==> src/rtl/fpa64_result_scoreboard.sv <==
// fpa64_result_scoreboard
//   Checking stage for the 64-bit pipelined FP adder. The expected sum for every
//   operand pair issued to the adder is pushed into a small FIFO. A valid delay
//   line tells us when the matching adder result arrives. On that edge the FIFO
//   head is compared with the result and the pass/fail counts are updated. The
//   first mismatch is captured. done rises after N_TESTS checks.
//
// Ports
//   clk             rising-edge clock
//   rst             asynchronous reset, active-high
//   issue_valid     an operand pair is presented to the adder this edge
//   issue_expected  expected IEEE-754 double sum for that pair
//   result          adder result bus
//   pass_count      number of matching checks (saturating)
//   fail_count      number of mismatching checks (saturating)
//   first_fail_idx  0-based check index of the first mismatch
//   first_fail_got  adder result at the first mismatch
//   first_fail_exp  expected value at the first mismatch
//   overflow        sticky: an issue arrived while the FIFO was full and was dropped
//   underflow       sticky: a result was due while the FIFO was empty
//   done            N_TESTS checks have completed
//   correct         done with no failures, no overflow and no underflow
module fpa64_result_scoreboard #(
  parameter int LATENCY = 3,
  parameter int DEPTH   = 8,
  parameter int N_TESTS = 8,
  parameter int CNT_W   = 8,
  parameter bit ZERO_EQ = 1'b1
) (
  input  logic             clk,
  input  logic             rst,
  input  logic             issue_valid,
  input  logic [63:0]      issue_expected,
  input  logic [63:0]      result,
  output logic [CNT_W-1:0] pass_count,
  output logic [CNT_W-1:0] fail_count,
  output logic [CNT_W-1:0] first_fail_idx,
  output logic [63:0]      first_fail_got,
  output logic [63:0]      first_fail_exp,
  output logic             overflow,
  output logic             underflow,
  output logic             done,
  output logic             correct
);

  // DEPTH is a power of two of at least 2, so the index field of a pointer is never empty.
  localparam int AW = $clog2(DEPTH);
  localparam logic [CNT_W-1:0] CNT_MAX = '1;

  typedef enum logic [1:0] {IDLE, RUN, DONE} state_t;
  state_t state;

  logic [63:0]        mem [DEPTH];
  logic [AW:0]        wr_ptr;
  logic [AW:0]        rd_ptr;
  logic [LATENCY-1:0] dly;

  logic           active;
  logic           due;
  logic           empty;
  logic           full;
  logic           pop;
  logic           push;
  logic           match;
  logic           last_check;
  logic [63:0]    head;
  logic [CNT_W:0] checks;

  assign active = (state != DONE);
  assign due    = dly[LATENCY-1];

  // The extra pointer bit separates the full and empty cases when the index bits are equal.
  assign empty = (wr_ptr == rd_ptr);
  assign full  = (wr_ptr[AW] != rd_ptr[AW]) && (wr_ptr[AW-1:0] == rd_ptr[AW-1:0]);

  // A pop in the same edge frees a slot, so a push into a full FIFO is allowed then.
  assign pop  = active && due && !empty;
  assign push = active && issue_valid && (!full || pop);

  assign head = mem[rd_ptr[AW-1:0]];

  // Optionally +0 and -0 compare equal. All other patterns, NaNs included, need an exact bit match.
  assign match = (head == result) ||
                 (ZERO_EQ && (head[62:0] == 63'd0) && (result[62:0] == 63'd0));

  assign checks     = {1'b0, pass_count} + {1'b0, fail_count};
  assign last_check = pop && (checks == (CNT_W+1)'(N_TESTS - 1));

  assign correct = done && (fail_count == '0) && !overflow && !underflow;

  // Expected-value storage. Every slot is written before it is read, so it has no reset.
  always_ff @(posedge clk) begin
    if (push) begin
      mem[wr_ptr[AW-1:0]] <= issue_expected;
    end
  end

  // Control, delay line, counters and the first-failure capture. Once DONE is reached,
  // pop and push stay low, so everything except the draining delay line is frozen.
  always_ff @(posedge clk or posedge rst) begin
    if (rst) begin
      state          <= IDLE;
      wr_ptr         <= '0;
      rd_ptr         <= '0;
      dly            <= '0;
      pass_count     <= '0;
      fail_count     <= '0;
      first_fail_idx <= '0;
      first_fail_got <= '0;
      first_fail_exp <= '0;
      overflow       <= 1'b0;
      underflow      <= 1'b0;
      done           <= 1'b0;
    end else begin
      dly <= (dly << 1) | LATENCY'(push);

      if (push) begin
        wr_ptr <= wr_ptr + 1'b1;
      end
      if (pop) begin
        rd_ptr <= rd_ptr + 1'b1;
      end

      if (active && issue_valid && full && !pop) begin
        overflow <= 1'b1;
      end
      if (active && due && empty) begin
        underflow <= 1'b1;
      end

      if (pop) begin
        if (match) begin
          if (pass_count != CNT_MAX) begin
            pass_count <= pass_count + CNT_W'(1);
          end
        end else begin
          if (fail_count != CNT_MAX) begin
            fail_count <= fail_count + CNT_W'(1);
          end
          if (fail_count == '0) begin
            first_fail_idx <= checks[CNT_W-1:0];
            first_fail_got <= result;
            first_fail_exp <= head;
          end
        end
      end

      if (last_check) begin
        done <= 1'b1;
      end

      case (state)
        IDLE: begin
          if (last_check) begin
            state <= DONE;
          end else if (issue_valid) begin
            state <= RUN;
          end
        end
        RUN: begin
          if (last_check) begin
            state <= DONE;
          end
        end
        default: state <= DONE;
      endcase
    end
  end

endmodule

==> config.mk <==
export PLATFORM = asap7
export DESIGN_NAME = fpa64_result_scoreboard
export DESIGN_NICKNAME = d
export VERILOG_FILES = /design/src/rtl/fpa64_result_scoreboard.sv
export SDC_FILE = /design/constraint.sdc
export NUM_CORES = 1
export LEC_CHECK = 0
export BUFFER_PORTS_ARGS = -buffer_cell BUFx3_ASAP7_75t_R
export CAP_MARGIN = 20
export CORE_MARGIN = 2
export CORE_UTILIZATION = 50
export CORNER = WC
export CTS_BUF_LIST = BUFx2_ASAP7_75t_R
export DETAILED_ROUTE_END_ITERATION = 8
export PLACE_DENSITY = 0.7
export RECOVER_POWER = 100
export SLEW_MARGIN = 20
export SYNTH_ARGS = -nofsm -noshare
export SYNTH_HDL_FRONTEND = slang
export SYNTH_SLANG_ARGS = --single-unit
==> constraint.sdc <==
# times in ps, capacitances in fF
create_clock -name clk -period 1770 [get_ports clk]
set_input_delay 88.5 -clock clk [delete_from_list [all_inputs] [get_ports clk]]
set_output_delay 88.5 -clock clk [all_outputs]
set_load 1 [all_outputs]
-- Word level (Yosys, flattened, before mapping)
Memory sizes are Yosys's and may differ from the RTL's.
Index checks and enable logic that the tools add are counted.
- output and inout port bits: 156
- RAM bits: 512
- flip-flop bits (word level): 168
- word-level logic and storage cells: 65
- memories: 1
- input bits: 131
- reduce and logical (&&, ||, !) cells: 28
- equality and inequality tests: 11
- muxes and demuxes: 6
- bitwise logic cells: 2
- add/subtract/negate cells: 5
- memories (memory ; words ; bits a word ; read ports ; clocked after memory_dff ; wr ports ; RTL line ; RTL):
    mem ; 8 ; 64 ; 1 ; 0 ; 1 ; 53 ; logic [63:0] mem [DEPTH];
- operator list (kind ; number):
    $logic_not A63 Y1 ; 2
    $eq A64 B64 Y1 ; 1
    $add A8 B1 Y8 const B ; 2
    $ne A8 B8 Y1 const B ; 2
    $logic_and A1 B1 Y1 ; 13
    $add A8 B8 Y9 ; 1
    $eq A9 B3 Y1 const B ; 1
    $reduce_and A3 Y1 ; 3
    $add A4 B1 Y4 const B ; 2
    $logic_not A8 Y1 ; 1
    $mux W2 ; 3
    $logic_not A1 Y1 ; 5
    $eq A4 B4 Y1 ; 1
    $ne A2 B2 Y1 const B ; 2
    $pmux W2 S2 ; 1
    $eq A3 B3 Y1 ; 1
    $ne A3 B3 Y1 const B ; 1
    $or A3 B1 Y3 ; 1
    $eq A2 B1 Y1 const B ; 1
    $logic_not A2 Y1 ; 1
    $logic_or A1 B1 Y1 ; 2
    $mux W1 ; 2
    $reduce_and A2 Y1 ; 1
    $ne A1 B1 Y1 ; 1
    $not A1 Y1 ; 1

-- Logic depth before layout (Yosys ltp)
Gate-level depths: netlist of run 1.
- depth after elaboration: 7
- mapped depth: 17
- mapped depth without buffers: 14

-- Worst setup path before layout of run 1
No wires, ideal clock.
- path type: reg2reg
- from: reg rd_ptr[2]
- to: reg first_fail_exp[36]
- stages on the path, launching flop included: 15
- setup time: 34.0 ps
- arrival time: 768.1 ps
- required time: 1736.0 ps
- period minus slack after synthesis: 802.1 ps
- setup slack: 967.9 ps
- path buffers: 5
- path through: DFFASRHQNx1 BUFx3 AND2x2 BUFx2 AO33x2 AOI211x1 XNOR2x2 OR4x1 OR4x1 OR4x1 BUFx3 NAND2x2 BUFx6f BUFx4f OA21x2
- longest elaborated chain between the ends: 6
- elaborated cells between the ends (all ways): 10
- those cells by class: eq/ne: 2; bitwise: 1; reduce/logical: 6; memory: 1
- ends and longest elaborated chain (element ; RTL line ; RTL):
    start, declared ; 55 ; logic [AW:0] rd_ptr;
    start signal, assigned ; 121 ; rd_ptr <= rd_ptr + 1'b1;
    $mem_v2 Z8 W64 ; - ;
    $logic_not A63 Y1 ; 84 ; (ZERO_EQ && (head[62:0] == 63'd0) && (result[62:0] == 63'd0));
    $logic_and A1 B1 Y1 ; 84 ;
    $logic_or A1 B1 Y1 ; 83 ; assign match = (head == result) ||
    $not A1 Y1 (no source line) ; - ;
    $reduce_and A3 Y1 (no source line) ; - ;
    end signal, assigned ; 110 ; first_fail_exp <= '0;
    end signal, assigned ; 143 ; first_fail_exp <= head;
    end, declared ; 39 ; output logic [63:0] first_fail_exp,
Parallel ways exist; a longest one is shown, timed or not.
A chain may end at the register's enable or synchronous reset.

-- Worst setup path in the final report of run 1
- from: reg rd_ptr[1]
- to: reg first_fail_got[30]
- longest elaborated chain between the ends: 6
- elaborated cells between the ends (all ways): 10
- those cells by class: eq/ne: 2; bitwise: 1; reduce/logical: 6; memory: 1
- ends and longest elaborated chain (element ; RTL line ; RTL):
    $mem_v2 Z8 W64 ; - ;
    $logic_not A63 Y1 ; 84 ;
    $logic_and A1 B1 Y1 ; 84 ;
    $logic_or A1 B1 Y1 ; 83 ;
    $not A1 Y1 (no source line) ; - ;
    $reduce_and A3 Y1 (no source line) (*) ; - ;
    end signal, assigned ; 142 ; first_fail_got <= result;
    end, declared ; 38 ; output logic [63:0] first_fail_got,
Mark *: on every way between the ends. The rest lies on a longest branch, timed or not.

==> results of run 1 <==
-- flip-flops by register name (all words and copies together) (netlist names), 2 cells and up --
| name | cells |
|---|---|
| mem | 512 |
| first_fail_exp | 64 |
| first_fail_got | 64 |
| fail_count | 8 |
| first_fail_idx | 8 |
| pass_count | 8 |
| rd_ptr | 4 |
| wr_ptr | 4 |
| dly | 3 |
| state | 2 |
-- through the flow --
stage | power, mW | std cells | worst slack, ps
after floorplan | 1.50 | 3606 | 875
after global placement | 1.66 | 3958 | 467
after detailed placement | 1.67 | 3960 | 461
after CTS | 1.91 | 4743 | 418
after global routing | 1.99 | 4788 | 183
final | 1.93 | 4788 | 225
-- area by class of cell --
cell class	instances	area share (%)
Tap cell	278	1.49
Sequential cell	680	39.1
Tie cell	168	1.35
Clock inverter	31	0.378
Multi-Input combinational cell	2219	39.6
Clock buffer	174	2.33
Timing Repair Buffer	954	13.4
Inverter	284	2.32
-- how the worst max path moves through the flow --
stage,slack (ps),end,cells after the start,startpoint
6_report,225,first_fail_got[30],15,rd_ptr[1]
5_1_grt,183,mem[1][32],14,rd_ptr[1]
4_1_cts,418,first_fail_got[13],15,rd_ptr[1]
3_5_place_dp,461,first_fail_exp[30],14,rd_ptr[0]
3_3_place_gp,467,first_fail_exp[30],14,rd_ptr[0]
2_1_floorplan,875,dly[0],1,rst
-- layer usage --
layer | vias up | share of wire [%]
M4 | 348 | 14
M1 | 13307 | -
M3 | 2885 | 46
M7 | - | 0
M2 | 19236 | 37
M5 | 11 | 2.8
M6 | 0 | 0.070
-- cells in the final DEF (no fill, tap or decap), types with 3 or more instances in the layout --
master,Yosys,layout
AOI211x1,4,4
AND2x2,45,46
NAND2x1,289,290
BUFx2,203,986
INVx2,1,25
INVx5,0,3
OR5x1,15,15
AO22x1,6,6
BUFx3,33,129
OR2x2,36,36
OR3x1,31,31
DFFHQNx1,512,512
XOR2x2,52,52
NOR2x1,526,526
MAJx2,8,8
AND3x1,72,72
BUFx6f,9,4
INVx3,1,3
OR4x1,71,71
AND5x1,6,6
TIEHIx1,1,168
BUFx5,0,6
OA21x2,85,85
AND4x1,10,10
OAI21x1,38,38
AO21x1,643,643
NAND3x1,8,8
XNOR2x2,34,34
OA211x2,112,112
INVx1,281,281
DFFASRHQNx1,168,168
AO221x1,20,20
AOI21x1,56,56
AO33x2,42,42
-- cell families after synthesis --
family	count (synthesis)	share of synthesized area, %
adders and majority gates	10	0.316
xor gates and xnor gates	86	2.99
AOI/OAI and AO/OA	1010	21.7
and+or+nand+nor	1113	21.7
buffers and inverters	539	7.14
other	1	0.00948
DFF	680	46.1
-- where the power goes --
group | internal (mW) | switching, mW
logic | 0.489 | 0.461
clock network | 0.0806 | 0.133
registers | 0.637 | 0.122
total | 1.21 | 0.715
-- worst max-delay path, cell delays in order (launching register included) --
cell and delay, ps:
DFFASRHQNx1 87, BUFx2 140, INVx3 132, AND2x2 156, OA211x2 132, OR4x1 88, OR4x1 66, OR4x1 59
OR4x1 72, BUFx2 84, AND3x1 53, BUFx5 85, BUFx2 174, AO21x1 65, OA21x2 28, BUFx2 29
==> metrics.cfg, run 1 <==
[status]
outcome=finished with violations
failed_checks=max-slew violations

[sta]
setup_violations=0
min_period_ps=1545
tightestPinTransition_ps=586
rsz0062_at_grt=no
max_slew_margin_pct=-83.0
max_clock_freq_mhz=647
fin_crit_sh_pct=87.3
hold_viol=0
final_max_slew_viol_count=1052
finalSetupTns_ps=0
hold_slack_ps=26.3
clock_skew_ps=30.0

[clock_network]
cts_setup_buffers=0
clk_pin_slew_ps=47
cts_sinks=680
cts.htree.levels=3
tritoncts=built
hold_buffers=578
clk_latency_ps=205
clockBufferDepth=3
cts_buffers=115
cts-root-buf=BUFx2

[route]
ant_nets=0
route.detailed.drc=0
drtIter0Drc=829
num_vias=35787
wl_m2_um=4760
drt-total-wl_um=12900
wl_m3_um=5880
drt_first_pass_iters=4
routed_via_density=7.47
wire_per_inst_um=2.69
m4WireLength_um=1860

[place]
port_buffers=286
globalplace.congestion=0.583
dp_hpwl_um=8030
dpl_cell_area_um2=487

[global_routing]
grt_start_max_net_pins=104
grt-ovfl-total=0
use_m3_pct=23.2
busiest_layer=M2
grtUsagem4_pct=4.15
grt_pass1_vias=30384
grt_usage_pct=12.3
m2_usage_pct=30.3
grt_pass1_wl_um=18400

[yosys]
yosysSeqAreaShare_pct=46.1
synth-warning-count=1
synth_area_um2=462
yosys.area.top_type=DFFHQNx1
yosys.cell_count.top_type=AO21x1
ys_types=41
synth-async-reset-ratio_pct=24.7
synth_ff_type=DFFHQNx1
synthTopCellsByArea=DFFHQNx1, DFFASRHQNx1, AO21x1
yosysTopAreaCellShare_pct=32.3
synthTopCellsByCount=AO21x1, NOR2x1, DFFHQNx1
syn_inst=3439
synth_seq_cells=680
syn_area_per_cell_um2=0.134

[cells_and_area]
ff_latch_area_um2=213
multi_input_area_um2=215
finish.utilization_pct=59.9
areaGrowthSynthToFinish_pct=17.9
num-fill-cells=4757
diodes=0
design_area_um2=544
nets=4555
drive_above_1_share_pct=35.0

[floorplan]
rows=111
dieWidth_um=34.4
start_util_pct=50.8
core_area_um2=908
ioPinCount=287
die_area_mm2=0.00118
die_h_um=34.4

[setup_path]
worst_ep_required_time_ps=1958
rr_worst_depth=15
r2r_start=rd_ptr[1]
crit_arrival_ps=1733
r2r_slack_ps=225
crit_path_max_fanout=82
critPathLaunchType=flip-flop
crit_type=flip-flop to flip-flop
end_kind=flip-flop
reg2reg_to=first_fail_got[30]

[power]
power.density_mw_per_mm2=3540
vdd_drop_max_uv=1510
leakagePower_nw=5800

[worst_hold_path]
holdPathEnd=first_fail_got[6]
hold_class=input port to flip-flop
min_from=result[6]
min_path_cells=6

[run]
cap_violations=0

Power figures use the tool's default switching activity.
==> inputs of run 2 (changes only) <==
Settings changed: BUFFER_PORTS_ARGS -buffer_cell BUFx3_ASAP7_75t_R to default, DONT_BUFFER_PORTS from default to 1, PLACE_DENSITY 0.7 to 0.68.
==> run 2 against run 1 <==
The run still ends with max-slew violations unresolved. Cell count is 1.3% lower. Sequential power hardly changed. Via count increased by 0.31%. Routed wire length rose by 0.75%.
==> metrics.cfg, run 2 (synthesized netlist as in run 1, its figures left out) <==
[route]
num_vias=35897  ; +0.31%
ant_nets=0  ; unchanged
routed_via_density=7.59  ; +1.6%
drtIter0Drc=1049  ; +27%
route.detailed.drc=0  ; unchanged
drt-total-wl_um=13000  ; +0.75%
drt_first_pass_iters=6  ; +2
wire_per_inst_um=2.74  ; +2.0%

[sta]
setup_violations=0  ; unchanged
finalSetupTns_ps=0  ; unchanged
setup_ws_ps=184  ; -40.4 ps
hold_viol=0  ; unchanged
final_max_slew_viol_count=1039  ; -1.2%
rsz0062_at_grt=no
max_clock_freq_mhz=631  ; -2.5%
clock_skew_ps=33.0  ; +3.02 ps
fin_crit_sh_pct=89.6  ; +2.3 points
min_period_ps=1586  ; +40.4 ps
tightestPinTransition_ps=576  ; -9.80 ps
max_slew_margin_pct=-79.9  ; +3.1 points

[clock_network]
cts_sinks=680  ; unchanged
cts_buffers=116  ; +0.87%
cts.htree.levels=3  ; unchanged
hold_buffers=735  ; +27%
clockBufferDepth=3  ; unchanged
clk_pin_slew_ps=43  ; -4 ps
cts-root-buf=BUFx2
tritoncts=built
cts_setup_buffers=0  ; unchanged
clk_latency_ps=208  ; +3 ps

[setup_path]
crit_path_max_fanout=79  ; -3.7%
r2r_slack_ps=184  ; -40 ps
end_kind=flip-flop
crit_arrival_ps=1780  ; +46 ps
critPathLaunchType=flip-flop
worst_ep_required_time_ps=1964  ; +6 ps
crit_type=flip-flop to flip-flop

[cells_and_area]
diodes=0  ; unchanged
largest_reg_flops=512  ; unchanged
mostFrequentLayoutCells=BUFx2, AO21x1, NOR2x1, DFFHQNx1, NAND2x1
drive_above_1_share_pct=34.2  ; -0.83 points
num-fill-cells=4720  ; -0.78%
design_area_um2=537  ; -1.2%
areaGrowthSynthToFinish_pct=16.4
nets=4486  ; -1.5%
final_common_cell=BUFx2

[place]
globalplace.congestion=0.607  ; +4.1%
dp_hpwl_um=7750  ; -3.4%
post-place-ws_ps=446  ; -15.3 ps
dpl_cell_area_um2=462  ; -5.1%
port_buffers=0  ; -100%

[global_routing]
grt_start_max_net_pins=80  ; -23%
grt_usage_pct=12.2  ; -0.061 points
grt-ovfl-total=0  ; unchanged
grt_pass1_vias=30416  ; +0.11%
grt_pass1_wl_um=18300  ; -0.85%

[run]
cap_violations=0  ; unchanged

[power]
vdd_drop_max_uv=1240  ; -18%
power.density_mw_per_mm2=3610  ; +1.9%
sequentialPowerShare_pct=39.3  ; -0.2 points
p_sw_share_pct=37.0  ; -0.16 points
pwr-share-clk_pct=11.3  ; +0.2 points
comb_power_share_pct=49.4  ; about the same
leakagePower_nw=5590  ; -3.5%
p_int_mw=1.22  ; +0.90%
p_switching_mw=0.717  ; +0.20%

[floorplan]
start_util_pct=50.8  ; unchanged
ioPinCount=287  ; unchanged
die_h_um=34.4  ; unchanged
dieWidth_um=34.4  ; unchanged
rows=111  ; unchanged
die_area_mm2=0.00118  ; unchanged
core_area_um2=908  ; unchanged

[status]
failed_checks=max-slew violations
outcome=finished with violations

[worst_hold_path]
hold_class=input port to flip-flop

## run 2: cell count changes in the layout (fill, tap and decap cells not counted), sizes merged
cell,delta
INV,+1
BUF,-61
## run 2: final timing paths
check,startpoint,endpoint,depth (start not counted)
setup / recovery,rd_ptr[0],first_fail_got[9],18
hold / removal,issue_expected[31],mem[4][31],5
setup reg to reg,rd_ptr[0],first_fail_got[9],18
hold reg to reg,dly[0],dly[1],1
max in group asynchronous,rst,wr_ptr[0],8
min in group asynchronous,rst,first_fail_got[19],7
## run 2: per-stage QoR
step           power (mW)  utilization [%]  std cells  hold WS [ps]
5_1_grt              2.00             59.2       4728         -2.18
4_1_cts              1.91             58.4       4624          1.15
3_3_place_gp         1.61             50.8       3672          67.7
6_report             1.94             59.2       4728          18.9
3_5_place_dp         1.62             50.8       3674          68.5
2_1_floorplan        1.50                -       3606          67.2
## run 2: power groups by stage
stage | clock (mW) | combinational (mW) | sequential (mW)
2_1_floorplan | 0 | 0.741 | 0.762
3_3_place_gp | 0 | 0.839 | 0.776
3_5_place_dp | 0 | 0.846 | 0.775
4_1_cts | 0.216 | 0.930 | 0.761
5_1_grt | 0.233 | 0.995 | 0.772
6_report | 0.219 | 0.958 | 0.763
## run 2: metal layers
metal | global-route usage, % | wire (um)
M2 | 28.7 | 4530
M3 | 22.9 | 5860
M4 | 5.59 | 2030
M5 | 2.77 | 466
M6 | 0 | 60
M7 | 0.173 | 22
## run 2: cell type report
class                   count  area [um^2]  area share [%]
multi-input cells        2219          216            40.1
flip-flops and latches    680          213            39.6
inverters                 284         12.7            2.36
well taps                 278         8.11            1.51
repair buffers            884         65.3            12.2
clock buffers             183         13.3            2.48
clock inverters            32         2.00           0.372
tie cells                 168         7.35            1.37
## run 2: worst max-delay path, cell delays in order (launching register included)
cell         delay, ps
DFFASRHQNx1        169
BUFx2               78
BUFx16f             42
BUFx2              154
BUFx2              145
NAND2x1             27
AO33x2              63
AO221x1             76
OR5x1               83
OR3x1               48
OR4x1               74
BUFx2               84
AND3x1              58
BUFx5               72
BUFx3              136
AO21x1              61
OA21x2              31
BUFx2               31
BUFx2               31
==> inputs of run 3 (changes only) <==
Clock period 1770 ps to 1705 ps, I/O delays scaled along.
==> run 3 against run 2 <==
The run still ends with max-slew violations unresolved. Cell count fell by 0.11%. Routed wire length fell by 1.8%. Non-clock buffer count rose by 6. Utilization barely moved. Combinational power rose by 3.9%. Via count fell by 0.86%. Global-route usage fell by 0.11 points. First-iteration DRC count fell by 15%. Cell area barely moved. Maximum frequency rose by 3.4%. Die area did not move. Setup slack got worse by 12 ps. Critical endpoint is now first_fail_got[30].
==> metrics.cfg, run 3 (synthesized netlist as in run 1, its figures left out) <==
[sta]
setup_violations=0  ; unchanged
hold_slack_ps=18.2  ; -0.668 ps
fin_crit_sh_pct=89.9  ; +0.31 points
min_period_ps=1533  ; -52.9 ps
rsz0062_at_grt=no
tightestPinTransition_ps=580  ; +4.24 ps
final_max_slew_viol_count=789  ; -24%
finalSetupTns_ps=0  ; unchanged
clock_skew_ps=27.8  ; -5.17 ps
max_slew_margin_pct=-81.3  ; -1.3 points
max_clock_freq_mhz=652  ; +3.4%
hold_viol=0  ; unchanged
setup_ws_ps=172  ; -12.1 ps

[power]
p_total_mw=2.01  ; +3.5%
p_sw_share_pct=37.0  ; +0.042 points
comb_power_share_pct=49.5  ; about the same
sequentialPowerShare_pct=39.4  ; about the same
vdd_drop_max_uv=1300  ; +4.3%
p_switching_mw=0.743  ; +3.6%
leakagePower_nw=5600  ; +0.18%
p_int_mw=1.26  ; +3.4%
pwr-share-clk_pct=11.0  ; -0.3 points
power.density_mw_per_mm2=3740  ; +3.6%

[global_routing]
grt_usage_pct=12.1  ; -0.11 points
grt_start_max_net_pins=87  ; +8.8%
grt_pass1_vias=30480  ; +0.21%
grt_pass1_wl_um=18200  ; -0.49%
grt-ovfl-total=0  ; unchanged

[cells_and_area]
num-fill-cells=4750  ; +0.64%
nets=4492  ; +0.13%
final_cells=4723  ; -0.11%
diodes=0  ; unchanged
design_area_um2=537  ; about the same
finish.utilization_pct=59.2  ; about the same
drive_above_1_share_pct=34.1  ; -0.097 points
areaGrowthSynthToFinish_pct=16.4  ; about the same
largest_reg_flops=512  ; unchanged
final_common_cell=BUFx2
mostFrequentLayoutCells=BUFx2, AO21x1, NOR2x1, DFFHQNx1, NAND2x1

[setup_path]
cp.depth=18  ; unchanged
end_kind=flip-flop
crit_family=buffers and inverters
crit_arrival_ps=1721  ; -59 ps
crit_path_max_fanout=86  ; +8.9%
worst_ep_required_time_ps=1893  ; -71 ps
critPathMaxStageDelay_ps=154  ; -16 ps
crit_type=flip-flop to flip-flop
critPathLaunchType=flip-flop
worstPathCellList=BUFx2 > BUFx2 > BUFx2 > BUFx2 > NAND2x1 > AO33x2 > AO221x1 > XOR2x2 > OR4x1 > OR4x1 > BUFx2 > OR4x1 > BUFx5 > BUFx5 > AO21x1 > OA21x2 > BUFx2 > BUFx2
worst-path-buf-inv=9  ; unchanged
r2r_slack_ps=172  ; -12 ps
rr_worst_depth=18  ; unchanged
cpMostUsedCell=BUFx2
cp_slowest_cell=BUFx2

[floorplan]
ioPinCount=287  ; unchanged
core_area_um2=908  ; unchanged
rows=111  ; unchanged
dieWidth_um=34.4  ; unchanged
die_h_um=34.4  ; unchanged
die_area_mm2=0.00118  ; unchanged
start_util_pct=50.8  ; unchanged

[clock_network]
clockBufferDepth=3  ; unchanged
clk_pin_slew_ps=47  ; +4 ps
cts.htree.levels=3  ; unchanged
cts_sinks=680  ; unchanged
cts-root-buf=BUFx2
tritoncts=built
clk_latency_ps=209  ; about the same
cts_buffers=116  ; unchanged

[route]
m4WireLength_um=1970  ; -3.1%
routed_via_density=7.53  ; -0.76%
wire_per_inst_um=2.70  ; -1.7%
drtIter0Drc=895  ; -15%
num_vias=35587  ; -0.86%
drt-total-wl_um=12700  ; -1.8%
wl_m3_um=5790  ; -1.1%
drt_first_pass_iters=6  ; unchanged
ant_nets=0  ; unchanged
route.detailed.drc=0  ; unchanged
wl_m2_um=4420  ; -2.3%

[place]
globalplace.congestion=0.581  ; -4.3%
dp_hpwl_um=7690  ; -0.87%
post-place-ws_ps=383  ; -63.1 ps
dpl_cell_area_um2=461  ; about the same
post-place-cells=3672  ; -0.054%
port_buffers=0  ; unchanged

[status]
failed_checks=max-slew violations
outcome=finished with violations

[run]
cap_violations=0  ; unchanged

[worst_hold_path]
min_path_cells=6  ; +1
hold_class=input port to flip-flop

==> run 3: worst paths after layout <==
check                                start            endpoint
worst max-delay path             rd_ptr[0]  first_fail_got[30]
worst min-delay path            result[36]  first_fail_got[36]
worst max register to register   rd_ptr[0]  first_fail_got[30]
worst min register to register      dly[0]              dly[1]
max in group asynchronous              rst           rd_ptr[1]
min in group asynchronous              rst  first_fail_got[20]
==> run 3: worst min-delay path, cell delays in order <==
cell and delay [ps]:
BUFx2 25, BUFx2 28, BUFx2 28, OA21x2 36, BUFx2 28, BUFx2 28
==> run 3: layout make-up <==
type / instances / area, um^2 / area share [%]
multi-input combinational: 2219 / 216 / 40.1
sequential: 680 / 213 / 39.7
timing repair buffer: 890 / 65.8 / 12.3
clock buffer: 185 / 13.5 / 2.51
inverter: 284 / 12.7 / 2.36
tap: 278 / 8.11 / 1.51
tie: 168 / 7.35 / 1.37
clock inverter: 19 / 1.15 / 0.214
==> run 3: timing repair <==
item                                   CTS  global route
setup buffers                            0             0
hold buffers                           737           101
endpoints found under the hold margin  634           334
==> run 3: metal layers <==
layer  global-route usage, %  vias to the layer above
M1                         -                    13179
M2                      28.2                    18928
M3                      23.1                     2937
M4                      5.18                      474
M5                      2.89                       65
M6                    0.0615                        4
M7                         0                        -
==> run 3: power groups by stage <==
stage	sequential (mW)	clock, mW	combinational [mW]
finish	0.791	0.221	0.995
global route	0.801	0.236	1.04
CTS	0.790	0.220	0.972
detailed placement	0.804	0	0.884
global placement	0.804	0	0.881
floorplan	0.791	0	0.770
